==> src/rtl/debounce_multi.sv <==
// Multi-channel debouncer: 2-flop synchroniser, press/release qualification FSM, toggle and strobes.
// Optional long-press strobe is enabled by defining DEBOUNCE_LONGPRESS_EN.
module debounce_multi #(
  parameter int unsigned CHANNELS       = 4,
  parameter int unsigned CNT_W          = 18,
  parameter int unsigned PRESS_CYCLES   = 200000,
  parameter int unsigned RELEASE_CYCLES = 200000,
  parameter int unsigned LONG_W         = 26,
  parameter int unsigned LONG_CYCLES    = 50000000
) (
  input  logic                clk,
  input  logic                rst,
  input  logic [CHANNELS-1:0] button_i,
  input  logic [CHANNELS-1:0] toggle_clr_i,
  output logic [CHANNELS-1:0] level_o,
  output logic [CHANNELS-1:0] toggle_o,
  output logic [CHANNELS-1:0] press_o,
  output logic [CHANNELS-1:0] release_o,
  output logic [CHANNELS-1:0] long_press_o
);

  typedef enum logic [1:0] {IDLE, PRESSING, HELD, RELEASING} state_e;

  localparam logic [CNT_W-1:0] PRESS_LAST   = CNT_W'(PRESS_CYCLES - 1);
  localparam logic [CNT_W-1:0] RELEASE_LAST = CNT_W'(RELEASE_CYCLES - 1);

  if (PRESS_CYCLES < 2 || RELEASE_CYCLES < 2 ||
      (PRESS_CYCLES >> CNT_W) != 0 || (RELEASE_CYCLES >> CNT_W) != 0) begin : g_bad_cnt
    $error("debounce_multi: qualification counts out of range for CNT_W");
  end
  if (LONG_CYCLES < 1 || (LONG_CYCLES >> LONG_W) != 0) begin : g_bad_long
    $error("debounce_multi: LONG_CYCLES out of range for LONG_W");
  end

  for (genvar g = 0; g < int'(CHANNELS); g++) begin : g_ch
    logic             s1_q, s2_q;
    state_e           state_q;
    logic [CNT_W-1:0] cnt_q;
    logic             level_q, toggle_q, press_q, release_q;
    logic             qual_press;

    assign qual_press = (state_q == PRESSING) && s2_q && (cnt_q == PRESS_LAST);

    always_ff @(posedge clk or posedge rst) begin
      if (rst) begin
        s1_q      <= 1'b0;
        s2_q      <= 1'b0;
        state_q   <= IDLE;
        cnt_q     <= '0;
        level_q   <= 1'b0;
        toggle_q  <= 1'b0;
        press_q   <= 1'b0;
        release_q <= 1'b0;
      end else begin
        s1_q      <= button_i[g];
        s2_q      <= s1_q;
        press_q   <= 1'b0;
        release_q <= 1'b0;
        if (toggle_clr_i[g]) toggle_q <= 1'b0;
        unique case (state_q)
          IDLE: begin
            if (s2_q) begin
              state_q <= PRESSING;
              cnt_q   <= CNT_W'(1);
            end
          end
          PRESSING: begin
            if (!s2_q) begin
              state_q <= IDLE;
              cnt_q   <= '0;
            end else if (cnt_q == PRESS_LAST) begin
              state_q  <= HELD;
              cnt_q    <= '0;
              level_q  <= 1'b1;
              press_q  <= 1'b1;
              // A coincident clear loses to the press: the press leaves toggle set.
              toggle_q <= toggle_clr_i[g] ? 1'b1 : ~toggle_q;
            end else begin
              cnt_q <= cnt_q + 1'b1;
            end
          end
          HELD: begin
            if (!s2_q) begin
              state_q <= RELEASING;
              cnt_q   <= CNT_W'(1);
            end
          end
          RELEASING: begin
            if (s2_q) begin
              state_q <= HELD;
              cnt_q   <= '0;
            end else if (cnt_q == RELEASE_LAST) begin
              state_q   <= IDLE;
              cnt_q     <= '0;
              level_q   <= 1'b0;
              release_q <= 1'b1;
            end else begin
              cnt_q <= cnt_q + 1'b1;
            end
          end
        endcase
      end
    end

    assign level_o[g]   = level_q;
    assign toggle_o[g]  = toggle_q;
    assign press_o[g]   = press_q;
    assign release_o[g] = release_q;

`ifdef DEBOUNCE_LONGPRESS_EN
    localparam logic [LONG_W-1:0] LONG_MAX  = LONG_W'(LONG_CYCLES);
    localparam logic [LONG_W-1:0] LONG_LAST = LONG_W'(LONG_CYCLES - 1);

    logic [LONG_W-1:0] long_cnt_q;
    logic              long_q;

    // Saturation at LONG_MAX is what limits the strobe to once per qualified press.
    always_ff @(posedge clk or posedge rst) begin
      if (rst) begin
        long_cnt_q <= '0;
        long_q     <= 1'b0;
      end else begin
        long_q <= 1'b0;
        if (qual_press || state_q == IDLE) begin
          long_cnt_q <= '0;
        end else if (state_q == HELD || state_q == RELEASING) begin
          if (long_cnt_q != LONG_MAX) begin
            long_cnt_q <= long_cnt_q + 1'b1;
            long_q     <= (long_cnt_q == LONG_LAST);
          end
        end
      end
    end

    assign long_press_o[g] = long_q;
`else
    assign long_press_o[g] = 1'b0;
`endif
  end

endmodule
==> config.mk <==
export PLATFORM = asap7
export DESIGN_NAME = debounce_multi
export DESIGN_NICKNAME = d
export VERILOG_FILES = /design/src/rtl/debounce_multi.sv
export SDC_FILE = /design/constraint.sdc
export NUM_CORES = 1
export LEC_CHECK = 0
export ABC_AREA = 1
export BUFFER_PORTS_ARGS = -buffer_cell BUFx2_ASAP7_75t_R
export CAP_MARGIN = 20
export CORE_MARGIN = 1
export CORE_UTILIZATION = 45
export CORNER = BC
export CTS_CLUSTER_DIAMETER = 30
export DETAILED_ROUTE_END_ITERATION = 6
export HOLD_SLACK_MARGIN = 2.0
export PLACE_DENSITY_LB_ADDON = 0.25
export SKIP_LAST_GASP = 1
export SYNTH_ARGS = -nofsm -noshare
export SYNTH_HDL_FRONTEND = slang
export SYNTH_SLANG_ARGS = --single-unit
==> constraint.sdc <==
# times in ps, capacitances in fF
create_clock -name clk -period 590 [get_ports clk]
set_input_delay 88.5 -clock clk [delete_from_list [all_inputs] [get_ports clk]]
set_output_delay 88.5 -clock clk [all_outputs]
set_load 1 [all_outputs]
======== After elaboration in Yosys (flattened, before gate mapping) ========
Cells that the tools add are included.
word-level totals
  flip-flop bits (word level) ............. 104
  bits of input ports ..................... 10
  output and inout port bits .............. 20
  word-level logic and storage cells ...... 220
cells by class
  add/sub/neg operators ................... 4
  equal/unequal tests ..................... 48
  muxes and demuxes ....................... 112
  bitwise operators ....................... 4
  reductions and logical operators ........ 20
operators by type and width
  cell                     count
  $mux W18                 20
  $pmux W18 S4             4
  $add A18 B1 Y18 const B  4
  $eq A18 B18 Y1 const B   4
  $mux W1                  56
  $mux W2                  24
  $ne A2 B2 Y1 const B     20
  $pmux W2 S4              4
  $reduce_and A5 Y1        4
  $eq A2 B2 Y1 const B     8
  $reduce_and A4 Y1        4
  $ne A3 B2 Y1 const B     4
  $ne A3 B3 Y1 const B     4
  $eq A2 B1 Y1 const B     4
  $logic_not A2 Y1         4
  $ne A2 B1 Y1 const B     4
  $pmux W1 S2              4
  $reduce_and A2 Y1        4
  $reduce_bool A2 Y1       4
  $not A1 Y1               4

======== Logic depth before layout (Yosys ltp) ========
Gate-level depths: netlist of run 1.
  word-level depth ........................ 5
  gate-level depth with buffers ........... 9
  gate-level depth less buffers ........... 8

======== Least setup slack after synthesis of run 1 ========
Ideal clock, no wire load.
  path kind ............................... register to register
  start ................................... register g_ch[0].cnt_q[1]
  end ..................................... register g_ch[0].cnt_q[12]
  library setup time ...................... 15.1 ps
  arrival time ............................ 182.1 ps
  data required time ...................... 574.9 ps
  path slack .............................. 392.9 ps
  stages on the path, launching flop included .. 8
  buffers on the path ..................... 1
  period minus slack after synthesis ...... 197.1 ps
  path through ............................ DFFASRHQNx1 > NOR3x2 > NAND3x2 > NOR2x2 > AOI21x1 > INVx3 > BUFx6f > OAI21x1
between the ends
  longest elaborated chain between the ends .. 4
  elaborated cells on any way between the ends .. 6
  those cells by class .................... add/sub: 1; eq/ne: 1; mux: 4
RTL lines
  what                                               line    text
  start: declaration                                 38      logic [CNT_W-1:0] cnt_q;
  start signal: assignment                           79      cnt_q <= cnt_q + 1'b1;
  start signal: assignment                           98      cnt_q <= cnt_q + 1'b1;
  $add A18 B1 Y18 or $eq A18 B18 Y1 (tied branches)  -
  $mux W18 (*)                                       71, 92
  $mux W18 (on tied branches)                        89, 68
  $pmux W18 S4 (*)                                   60      unique case (state_q)
Mark *: on every way between the ends. The rest lies on a longest branch, timed or not.
A chain may end at the register's enable or synchronous reset.

======== Worst setup path in the final report of run 1 ========
  start ................................... register g_ch[1].state_q[1]
  end ..................................... register g_ch[1].cnt_q[0]
between the ends
  longest elaborated chain between the ends .. 3
  elaborated cells on any way between the ends .. 8
  those cells by class .................... eq/ne: 5; mux: 1; reduce/logical: 2
RTL lines
  what                                              line  text
  start: declaration                                37    state_e state_q;
  start signal: assignment                          48    state_q <= IDLE;
  start signal: assignment                          63    state_q <= PRESSING;
  start signal: assignment                          69    state_q <= IDLE;
  $eq A2 B2 Y1 or $logic_not A2 Y1 (tied branches)  60
  $ne A2 B2 Y1 (no source line)                     -
  $reduce_and A2 Y1 (no source line)                -
  end signal: assignment                            79
  end signal: assignment                            98
  end: declaration                                  38
Parallel ways exist; a longest one is shown, timed or not.

==> impl_results.md, run 1 <==
* Post-CTS Hold Fix Bufs at 0
* Cell Count Post-Placement at 911
* Period minus WS final at 246 ps
* Detailed placement HPWL at between 1000 and 1500 um
* Transition at the pin with the smallest max-transition slack at 210 ps
* Max capacitance violation total at 0
* Setup_tns at 0 ps
* Critical Path Source Type: flip-flop
* Highest Clock Rate at approximately 4 GHz
* Syn Area/Cell at 0.141 um2
* Yosys warns at 1
* Path class of the lowest-slack min-delay path: flip-flop to flip-flop
* Chip height at 17.0 um
* Post-synth design cell area at roughly 100 um2
* Total global-route track usage at roughly 6.9%
* Weighted congestion reported at the end of routability-driven placement at 0.563
* Remaining number of nets flagged by the antenna check after routing at 0
* Area overhead of the layout relative to synthesis at 7.81%
* Total congestion overflow at 0
* Fin nets at 822
* Top cells by area in the synthesized netlist: DFFASRHQNx1 (39%), NOR2x1 (9.1%), NAND2x1 (7.6%), XOR2x2 (5.7%), OAI22x1 (5.1%)
* Worst endpoint data arrival time at 286 ps
* Relative contribution of the clock network to total power at roughly 27%
* Core area at 221 um2
* Number of buffers created by CTS at 9
* Pint at approximately 300 uW
* Share of Yosys cell area claimed by the top area cell type at 39.2%
* Starting density of the core at 45.5%
* Overall die width at 17.0 um
* Remaining design rule violation count at 0
* Number of DRC markers in iteration 0 at 91
* Final slew viol count at 0
* DRT M2 WL at 611 um
* Average wire per cell in the routed design at 1.65 um
* Maximum fanout count along the critical path at 11
* Number of distinct library cells after synthesis at 34
* Floorplan die area at between 200 and 300 um2
* Total power per unit cell area at around 5100 mW/mm2
* Standard-cell row count at 55
* Final cell area excluding filler cells at 109 um2
* H-tree depth at 3
* Worst-skew pair later-pin latency at 51 ps
* Sequential-to-total area share from yosys stat at 39.2%
* Per-cell via count in the routed design at 6.30
* Ratio of cells with drive above 1 in the final layout at 19.5%
* Placed cell areas at about 110 um2
* Number of buffers between clock root and the deepest sink at 2
* Diodes inserted at 0
* Area of the multi-input gates at between 50 and 60 um2
* First-pass GRT wire length at roughly 2600 um
* Via total after detailed routing at 5843
* Switching power share of the total at a little under half
* Top sig layer: M5
* Number of synthesized register bits at 104
* Count of input and output buffers at 25
* Drt first pass iters at 3
* Top cell type by total area after synthesis: DFFASRHQNx1
* Maximum number of pins on one net before global-route repair at 63
* # setup viols final at 0
* Worst endpoint required time at about 630 ps
* Relative slew slack at 34.3%
* Gate Count Post-Synth at 716
* Vias in the first global route at between 5000 and 6000
* Critical Path End Type: flip-flop
* Maximum clock skew at final layout at 4.86 ps
* FILL cells at 1123
* Maximum ir drop on the vdd rail at 0.00216 V
* Detailed Route WL at 1530 um
* Clock tree from TritonCTS: done
* Result of the run: completed
* CTS Sinks at 104
* Clock tree root driver cell: BUFx4
* Net Switching at 261 uW
* I/O Pins at 30
* M3 WL at roughly 820 um
* Combinational share of power at between 30% and 40%
* Final Hold Fails at 0
* Area taken by flip-flops and latches at 39.4 um2
* Post-layout instance count excluding filler cells at approximately 930
* Total leakage power at 0.0485 uW
* Fraction of power consumed by sequential logic at 39.0%
* RSZ-0062 raised after global routing: false
* Critical path class: flip-flop to flip-flop
* Number of resized instances in the post-cts repair step at 0
* Clock transition time at the flip-flop clock pins of the worst setup and hold paths at 24 ps
* Post-CTS setup buffer count at 0
* M4 routed wirelength at 76 um
* Post-route fraction of the period consumed by the critical path at between 40% and 50%
## cells by family after synthesis
| family | after synthesis | share of synthesized area (%) |
|---|---|---|
| AO/OA/AOI/OAI | 100 | 12.3 |
| XOR/XNOR | 51 | 8.14 |
| buffers and inverters | 141 | 7.95 |
| other | 2 | 0.0869 |
| AND/OR/NAND/NOR | 318 | 32.3 |
| flip-flops | 104 | 39.2 |
## final timing paths
check,endpoint,slack (ps),startpoint,depth (start not counted)
max,g_ch[1].cnt_q[0],344,g_ch[1].state_q[1],8
min,g_ch[2].s2_q,28,g_ch[2].s1_q,1
max reg2reg,g_ch[1].cnt_q[0],344,g_ch[1].state_q[1],8
min reg2reg,g_ch[2].s2_q,28,g_ch[2].s1_q,1
max in group asynchronous,g_ch[1].level_q,387,rst,3
min in group asynchronous,g_ch[2].release_q,79,rst,2
## power by group through the flow
stage	sequential, uW	combinational, uW	clock [uW]
after global routing	219	200	162
final	217	190	151
after detailed placement	223	190	0
after floorplan	211	194	0
after CTS	218	190	155
after global placement	222	188	0
## critical path, cell delays in order (launching register included)
cell         delay, ps
DFFASRHQNx1         59
INVx1               23
AND3x1              25
NOR2x1              15
INVx2               12
OAI21x1             37
INVx1               33
NOR2x1              17
OAI21x1             11
## metrics by stage
stage / util, % / hold WS (ps) / total power [uW] / setup slack (ps)
2_1_floorplan: - / 30.8 / 406 / 310
3_3_place_gp: 48.2 / 31.6 / 410 / 344
5_1_grt: 49.0 / 29.0 / 581 / 334
3_5_place_dp: 48.2 / 31.5 / 413 / 341
4_1_cts: 49.0 / 28.7 / 563 / 345
6_report: 49.0 / 28.4 / 558 / 344
## area by class of cell
class | count | share of cell area, %
Tie cell | 108 | 4.35
Multi-Input combinational cell | 469 | 49.0
Sequential cell | 104 | 36.3
Clock inverter | 5 | 0.605
Clock buffer | 11 | 1.13
Tap cell | 110 | 2.96
Inverter | 94 | 3.90
Timing Repair Buffer | 26 | 1.76
## layout by cell type, fill, tap and decap left out, types with 6 or more instances in the layout
master,instances
AND2x2,28
AND3x1,19
AO21x1,10
AOI21x1,7
BUFx2,26
BUFx4,9
DFFASRHQNx1,104
INVx1,87
INVx2,6
NAND2x1,87
NAND2x2,6
NAND3x1,27
NOR2x1,105
NOR2x2,8
NOR3x1,20
OA21x2,7
OAI21x1,39
OAI22x1,35
OR2x2,9
TIEHIx1,104
XNOR2x2,14
XOR2x2,36
## synthesized netlist by cell type
master	n
OA21x2	7
NOR3x1	20
NOR2x2	8
OAI21x1	39
TIELOx1	1
AOI21x1	7
BUFx3	10
INVx2	5
BUFx4f	1
OR4x1	2
DFFASRHQNx1	104
OAI22x1	35
AND4x1	3
NOR3x2	1
OR2x2	9
AOI211x1	2
BUFx4	1
XOR2x2	36
AND3x1	19
INVx3	1
XNOR2x2	14
NAND3x1	27
BUFx2	33
INVx1	88
BUFx6f	2
OR3x1	2
NAND3x2	1
XOR2x1	1
TIEHIx1	1
NAND2x2	6
NAND2x1	87
NOR2x1	105
AO21x1	10
AND2x2	28
## routing by layer
metal | track usage (%) | vias to the layer above
M6 | 0 | 0
M4 | 1.99 | 29
M1 | - | 2306
M3 | 14.6 | 152
M7 | 0 | -
M2 | 15.8 | 3356
M5 | 1.15 | 0
## flip-flops by register name (all words and copies together), names as in the netlist
register / flops
g_ch.state_q: 8
g_ch.level_q: 4
g_ch.toggle_q: 4
g_ch.release_q: 4
g_ch.cnt_q: 72
g_ch.press_q: 4
g_ch.s2_q: 4
g_ch.s1_q: 4
Power figures use the tool's default switching activity.
==> inputs of run 2 (changes only) <==
clock period = 245 ps   (was 590 ps; I/O delays follow)
==> impl_results.md, run 2 (synthesis results as in run 1) <==
* Highest Clock Rate at 4.66 GHz (+15%)
* Diodes inserted at 0 (unchanged)
* Post-CTS setup buffer count at 0 (unchanged)
* Weighted congestion reported at the end of routability-driven placement at 0.573 (+1.7%)
* Number of buffers created by CTS at 9 (unchanged)
* Starting density of the core at 45.5% (unchanged)
* H-tree depth at 3 (unchanged)
* Final Hold Fails at 0 (unchanged)
* Hold-critical path depth at 3 (+2)
* Total power per unit cell area at 12700 mW/mm2 (+150%)
* Result of the run: completed
* Per-cell via count in the routed design at 6.22 (-1.3%)
* Most common cell after layout, fill and taps aside: NOR2x1
* First-pass GRT wire length at 2660 um (+0.95%)
* Transition at the pin with the smallest max-transition slack at 104 ps (-106 ps)
* Clock transition time at the flip-flop clock pins of the worst setup and hold paths at 24 ps (about the same)
* Ratio of cells with drive above 1 in the final layout at 21.8% (+2.3 points)
* Remaining design rule violation count at 0 (unchanged)
* Final slew viol count at 0 (unchanged)
* Core area at 221 um2 (unchanged)
* Total global-route track usage at 6.97% (+0.068 points)
* Maximum clock skew at final layout at 4.43 ps (-0.434 ps)
* Remaining number of nets flagged by the antenna check after routing at 0 (unchanged)
* Post-route fraction of the period consumed by the critical path at 87.6% (+46 points)
* Critical Path End Type: flip-flop
* Clock tree from TritonCTS: done
* Worst endpoint data arrival time at 249 ps (-37 ps)
* Total congestion overflow at 0 (unchanged)
* R2r endpoint: g_ch[2].cnt_q[12]
* Critical path class: flip-flop to flip-flop
* Detailed placement HPWL at 1200 um (+4.5%)
* Average wire per cell in the routed design at 1.63 um (-1.2%)
* Period minus WS final at 215 ps (-31.4 ps)
* Drt first pass iters at 3 (unchanged)
* Relative slew slack at 67.6% (+33 points)
* Largest registers: g_ch.cnt_q x72, g_ch.state_q x8
* Worst endpoint required time at 280 ps (-351 ps)
* Vias in the first global route at 5818 (+2.5%)
* RSZ-0062 raised after global routing: false
* Critical Path Source Type: flip-flop
* Worst-case setup slack after placement at 35.0 ps (-306 ps)
* Min-delay src: button_i[3]
* Maximum fanout count along the critical path at 10 (-1)
* Setup_tns at 0 ps (unchanged)
* Worst-skew pair later-pin latency at 51 ps (about the same)
* Overall die width at 17.0 um (unchanged)
* Flip-flop count of the largest register after layout at 72 (unchanged)
* CTS Sinks at 104 (unchanged)
* Max capacitance violation total at 0 (unchanged)
* Clock tree root driver cell: BUFx4
* Startpoint of the most critical register-to-register path: g_ch[2].state_q[1]
* Number of DRC markers in iteration 0 at 119 (+31%)
* Number of buffers between clock root and the deepest sink at 2 (unchanged)
* Worst Reg2Reg Path Length in Cells at 7 (-1)
* Path class of the lowest-slack min-delay path: input pin to flip-flop
* Via total after detailed routing at 5915 (+1.2%)
* Detailed Route WL at 1550 um (+1.4%)
* Fin nets at 846 (+2.9%)
* Maximum ir drop on the vdd rail at 0.00358 V (+66%)
* Top library cells by usage in the layout, fill and taps aside: NOR2x1 (105), DFFASRHQNx1 (104), TIEHIx1 (104)
* Chip height at 17.0 um (unchanged)
* Flop-to-flop setup slack at 30 ps (-314 ps)
* # setup viols final at 0 (unchanged)
* Area overhead of the layout relative to synthesis at 9.82%
* Total leakage power at 0.0507 uW (+4.6%)
* I/O Pins at 30 (unchanged)
* Floorplan die area at 288 um2 (unchanged)
* Launching element of the worst setup path: g_ch[2].state_q[1]
* Minimum setup slack in the final design at 30.5 ps (-314 ps)
* Most flop-heavy register: g_ch.cnt_q
* Hold worst-path end: g_ch[3].s1_q
* Maximum number of pins on one net before global-route repair at 33 (-48%)
* Standard-cell row count at 55 (unchanged)
* Utilization of the core after routing at 49.9% (+0.92 points)
* Count of input and output buffers at 25 (unchanged)
run 2: worst max-delay path by stage:
stage / endpoint / depth (start not counted)
4_1_cts: g_ch[0].cnt_q[12] / 6
6_report: g_ch[2].cnt_q[12] / 7
5_1_grt: g_ch[2].cnt_q[8] / 7
2_1_floorplan: g_ch[0].cnt_q[0] / 1
3_5_place_dp: g_ch[0].cnt_q[12] / 6
3_3_place_gp: g_ch[0].cnt_q[12] / 6
run 2: critical path, stage by stage, from the launching register on:
cell         delay (ps)
DFFASRHQNx1          55
INVx1                20
AND3x1               28
NOR2x1               19
INVx1                12
OAI21x1              18
BUFx3                28
OAI22x1              13
run 2: cell type report:
type                    count  area (um2)
tie cells                 108        4.72
clock inverters             1      0.0875
multi-input cells         469        53.1
flip-flops and latches    104        39.4
fillers                  1133         111
clock buffers              15        1.78
repair buffers             50        3.95
inverters                  94        4.23
well taps                 110        3.21
run 2: power breakdown:
part / internal [uW] / leakage (uW) / switching, uW
clock network: 179 / 0.00149 / 210
registers: 444 / 0.0107 / 66.4
logic: 166 / 0.0386 / 343
total: 789 / 0.0507 / 620
run 2: what timing repair did:
action / CTS / global route
setup endpoints to repair: 0 / 0
endpoints found under the hold margin: 4 / 0
hold buffers: 8 / 0
resized for setup: 0 / 0
run 2: per-layer routing:
metal | global-route usage [%] | routed length (um) | vias up
M1 | - | - | 2353
M2 | 15.5 | 601 | 3349
M3 | 15.2 | 837 | 186
M4 | 1.92 | 85 | 27
M5 | 1.21 | 25 | 0
M6 | 0 | 0 | 0
M7 | 0 | 0 | -
run 2: stage by stage:
stage	total power, uW	hold slack (ps)	area [um2]	cells
6_report	1410	6.63	111	951
5_1_grt	1460	3.01	111	951
4_1_cts	1420	3.91	111	951
3_5_place_dp	1030	31.2	108	927
3_3_place_gp	1020	31.0	108	927
2_1_floorplan	977	26.8	105	822
==> inputs of run 3 (changes only) <==
CORE_MARGIN = 1.5   (was 1)
clock period = 270 ps   (was 245 ps; I/O delays follow)
==> impl_results.md, run 3 (synthesis results as in run 1) <==
* Result of the run: completed
* Highest Clock Rate at 4.54 GHz (-2.7%)
* Final slew viol count at 0 (unchanged)
* Number of resized instances in the post-cts repair step at 0 (unchanged)
* # setup viols final at 0 (unchanged)
* Relative slew slack at 63.4% (-4.2 points)
* Slowest stage cell on the critical path: DFFASRHQNx1
* Fraction of power consumed by sequential logic at 38.8% (+2.6 points)
* Pint at 648 uW (-18%)
* Area taken by flip-flops and latches at 39.4 um2 (unchanged)
* Ratio of cells with drive above 1 in the final layout at 20.7% (-1.0 points)
* Critical path class: flip-flop to flip-flop
* Critical Path End Type: flip-flop
* Number of buffers between clock root and the deepest sink at 2 (unchanged)
* Chip height at 18.0 um (+5.9%)
* Remaining number of nets flagged by the antenna check after routing at 0 (unchanged)
* Top library cells by usage in the layout, fill and taps aside: NOR2x1 (105), DFFASRHQNx1 (104), TIEHIx1 (104)
* I/O Pins at 30 (unchanged)
* Fin nets at 835 (-1.3%)
* Post-route fraction of the period consumed by the critical path at 81.6% (-5.9 points)
* Largest registers: g_ch.cnt_q x72, g_ch.state_q x8
* Max capacitance violation total at 0 (unchanged)
* Combinational share of power at 35.2% (-0.9 points)
* First-pass GRT wire length at 2640 um (-0.86%)
* Overall die width at 18.0 um (+5.9%)
* Path class of the lowest-slack min-delay path: input pin to async pin
* Worst endpoint data arrival time at 269 ps (+20 ps)
* Maximum ir drop on the vdd rail at 0.00388 V (+8.3%)
* Period minus WS final at 220 ps (+5.86 ps)
* Starting density of the core at 46.3% (+0.84 points)
* H-tree depth at 3 (unchanged)
* Post-layout instance count excluding filler cells at 938 (-1.4%)
* Total congestion overflow at 0 (unchanged)
* Setup_tns at 0 ps (unchanged)
* Total global-route track usage at 6.06% (-0.91 points)
* Maximum clock skew at final layout at 4.17 ps (-0.259 ps)
* Detailed Route WL at 1540 um (-0.32%)
* Total power per unit cell area at 11200 mW/mm2 (-12%)
* Area of the multi-input gates at 53.1 um2 (unchanged)
* Net Switching at 576 uW (-6.9%)
* RSZ-0062 raised after global routing: false
* Drt first pass iters at 3 (unchanged)
* Final Hold Fails at 0 (unchanged)
* Count of input and output buffers at 25 (unchanged)
* CTS Sinks at 104 (unchanged)
* Most common cell after layout, fill and taps aside: NOR2x1
* Vias in the first global route at 5720 (-1.7%)
* Total leakage power at 0.0493 uW (-2.8%)
* Cell Count Post-Placement at 914 (-1.4%)
* Transition at the pin with the smallest max-transition slack at 117 ps (+13.3 ps)
* Critical Path Source Type: flip-flop
* Number of buffers created by CTS at 9 (unchanged)
* Clock tree root driver cell: BUFx4
* Floorplan die area at 322 um2 (+12%)
* Maximum number of pins on one net before global-route repair at 63 (+91%)
* Most flop-heavy register: g_ch.cnt_q
* Remaining design rule violation count at 0 (unchanged)
* Switching power share of the total at 47.1% (+3.1 points)
* Worst endpoint required time at 319 ps (+39 ps)
* Weighted congestion reported at the end of routability-driven placement at 0.562 (-1.9%)
* Number of DRC markers in iteration 0 at 112 (-5.9%)
* FILL cells at 1119 (-1.2%)
* Standard-cell row count at 54 (-1.8%)
* Flip-flop count of the largest register after layout at 72 (unchanged)
* Crit path cell chain: INVx1 > AND3x1 > NOR2x1 > INVx1 > OAI21x1 > NAND3x1 > NAND2x1
* Via total after detailed routing at 5864 (-0.86%)
* Worst-skew pair later-pin latency at 52 ps (about the same)
* Critical path's most frequent cell: INVx1
* Area overhead of the layout relative to synthesis at 8.55%
* Average wire per cell in the routed design at 1.65 um (+1.1%)
* Worst path max stage delay at 59 ps (+4 ps)
* Detailed placement HPWL at 1170 um (-2.6%)
* Clock tree from TritonCTS: done
* Relative contribution of the clock network to total power at 26.1% (-1.6 points)
* Maximum fanout count along the critical path at 13 (+3)
* Core area at 217 um2 (-1.8%)
* Diodes inserted at 0 (unchanged)
* Per-cell via count in the routed design at 6.25 (+0.51%)
* Clock transition time at the flip-flop clock pins of the worst setup and hold paths at 24 ps (about the same)
-- run 3: path summary, 6_finish.rpt --
| path | start | endpoint | slack (ps) | depth (start not counted) |
|---|---|---|---|---|
| min in group clk | toggle_clr_i[0] | g_ch[0].toggle_q | 10 | 3 |
| worst min register to register | g_ch[1].s1_q | g_ch[1].s2_q | 29 | 1 |
| worst max register to register | g_ch[2].state_q[0] | g_ch[2].state_q[1] | 50 | 7 |
| worst max-delay path | g_ch[2].state_q[0] | g_ch[2].state_q[1] | 50 | 7 |
| max in group asynchronous | rst | g_ch[3].cnt_q[6] | 220 | 3 |
| worst min-delay path | rst | g_ch[0].press_q | 6 | 3 |
-- run 3: critical path, delay by kind of cell (launching register included) --
kind / cells / cell delay [ps]
AND/OR/NAND/NOR: 4 / 80
buffers and inverters: 2 / 34
AO/OA/AOI/OAI: 1 / 43
flip-flops: 1 / 59
-- run 3: power groups by stage --
stage | Clock [uW] | Combinational [uW] | Sequential [uW]
5_1_grt | 345 | 454 | 480
2_1_floorplan | 0 | 425 | 462
6_report | 319 | 431 | 475
3_3_place_gp | 0 | 424 | 485
3_5_place_dp | 0 | 430 | 488
4_1_cts | 329 | 433 | 476
-- run 3: final cells by class --
class / instances / share of cell area, %
tie cells: 108 / 4.32
well taps: 108 / 2.88
clock inverters: 6 / 0.467
inverters: 94 / 3.87
clock buffers: 10 / 1.00
flip-flops and latches: 104 / 36.1
multi-input cells: 469 / 48.6
repair buffers: 39 / 2.74
-- run 3: what timing repair did --
item                      CTS  global route
setup buffers               0             0
hold endpoints to repair    4             0
hold buffers                8             0
-- run 3: per-layer routing --
metal | routed length (um) | track usage [%] | part of all wire (%) | vias up
M7 | 0 | 0 | 0 | -
M6 | 0 | 0 | 0 | 0
M5 | 23 | 0.984 | 1.5 | 0
M4 | 85 | 1.64 | 5.5 | 25
M3 | 843 | 13.3 | 55 | 191
M2 | 591 | 13.3 | 38 | 3316
M1 | - | - | - | 2332
-- run 3: per-stage QoR --
stage                     instance area [um2]  hold slack, ps  setup WS [ps]  utilization, %  power, uW
final                                     109            6.06           49.6            50.3       1220
after global routing                      109            2.99           41.6            50.3       1280
after CTS                                 109            7.26           51.1            50.3       1240
after detailed placement                  107            31.3           52.7            49.3        917
after global placement                    107            30.9           57.3            49.3        909
after floorplan                           105            30.5           38.2               -        887
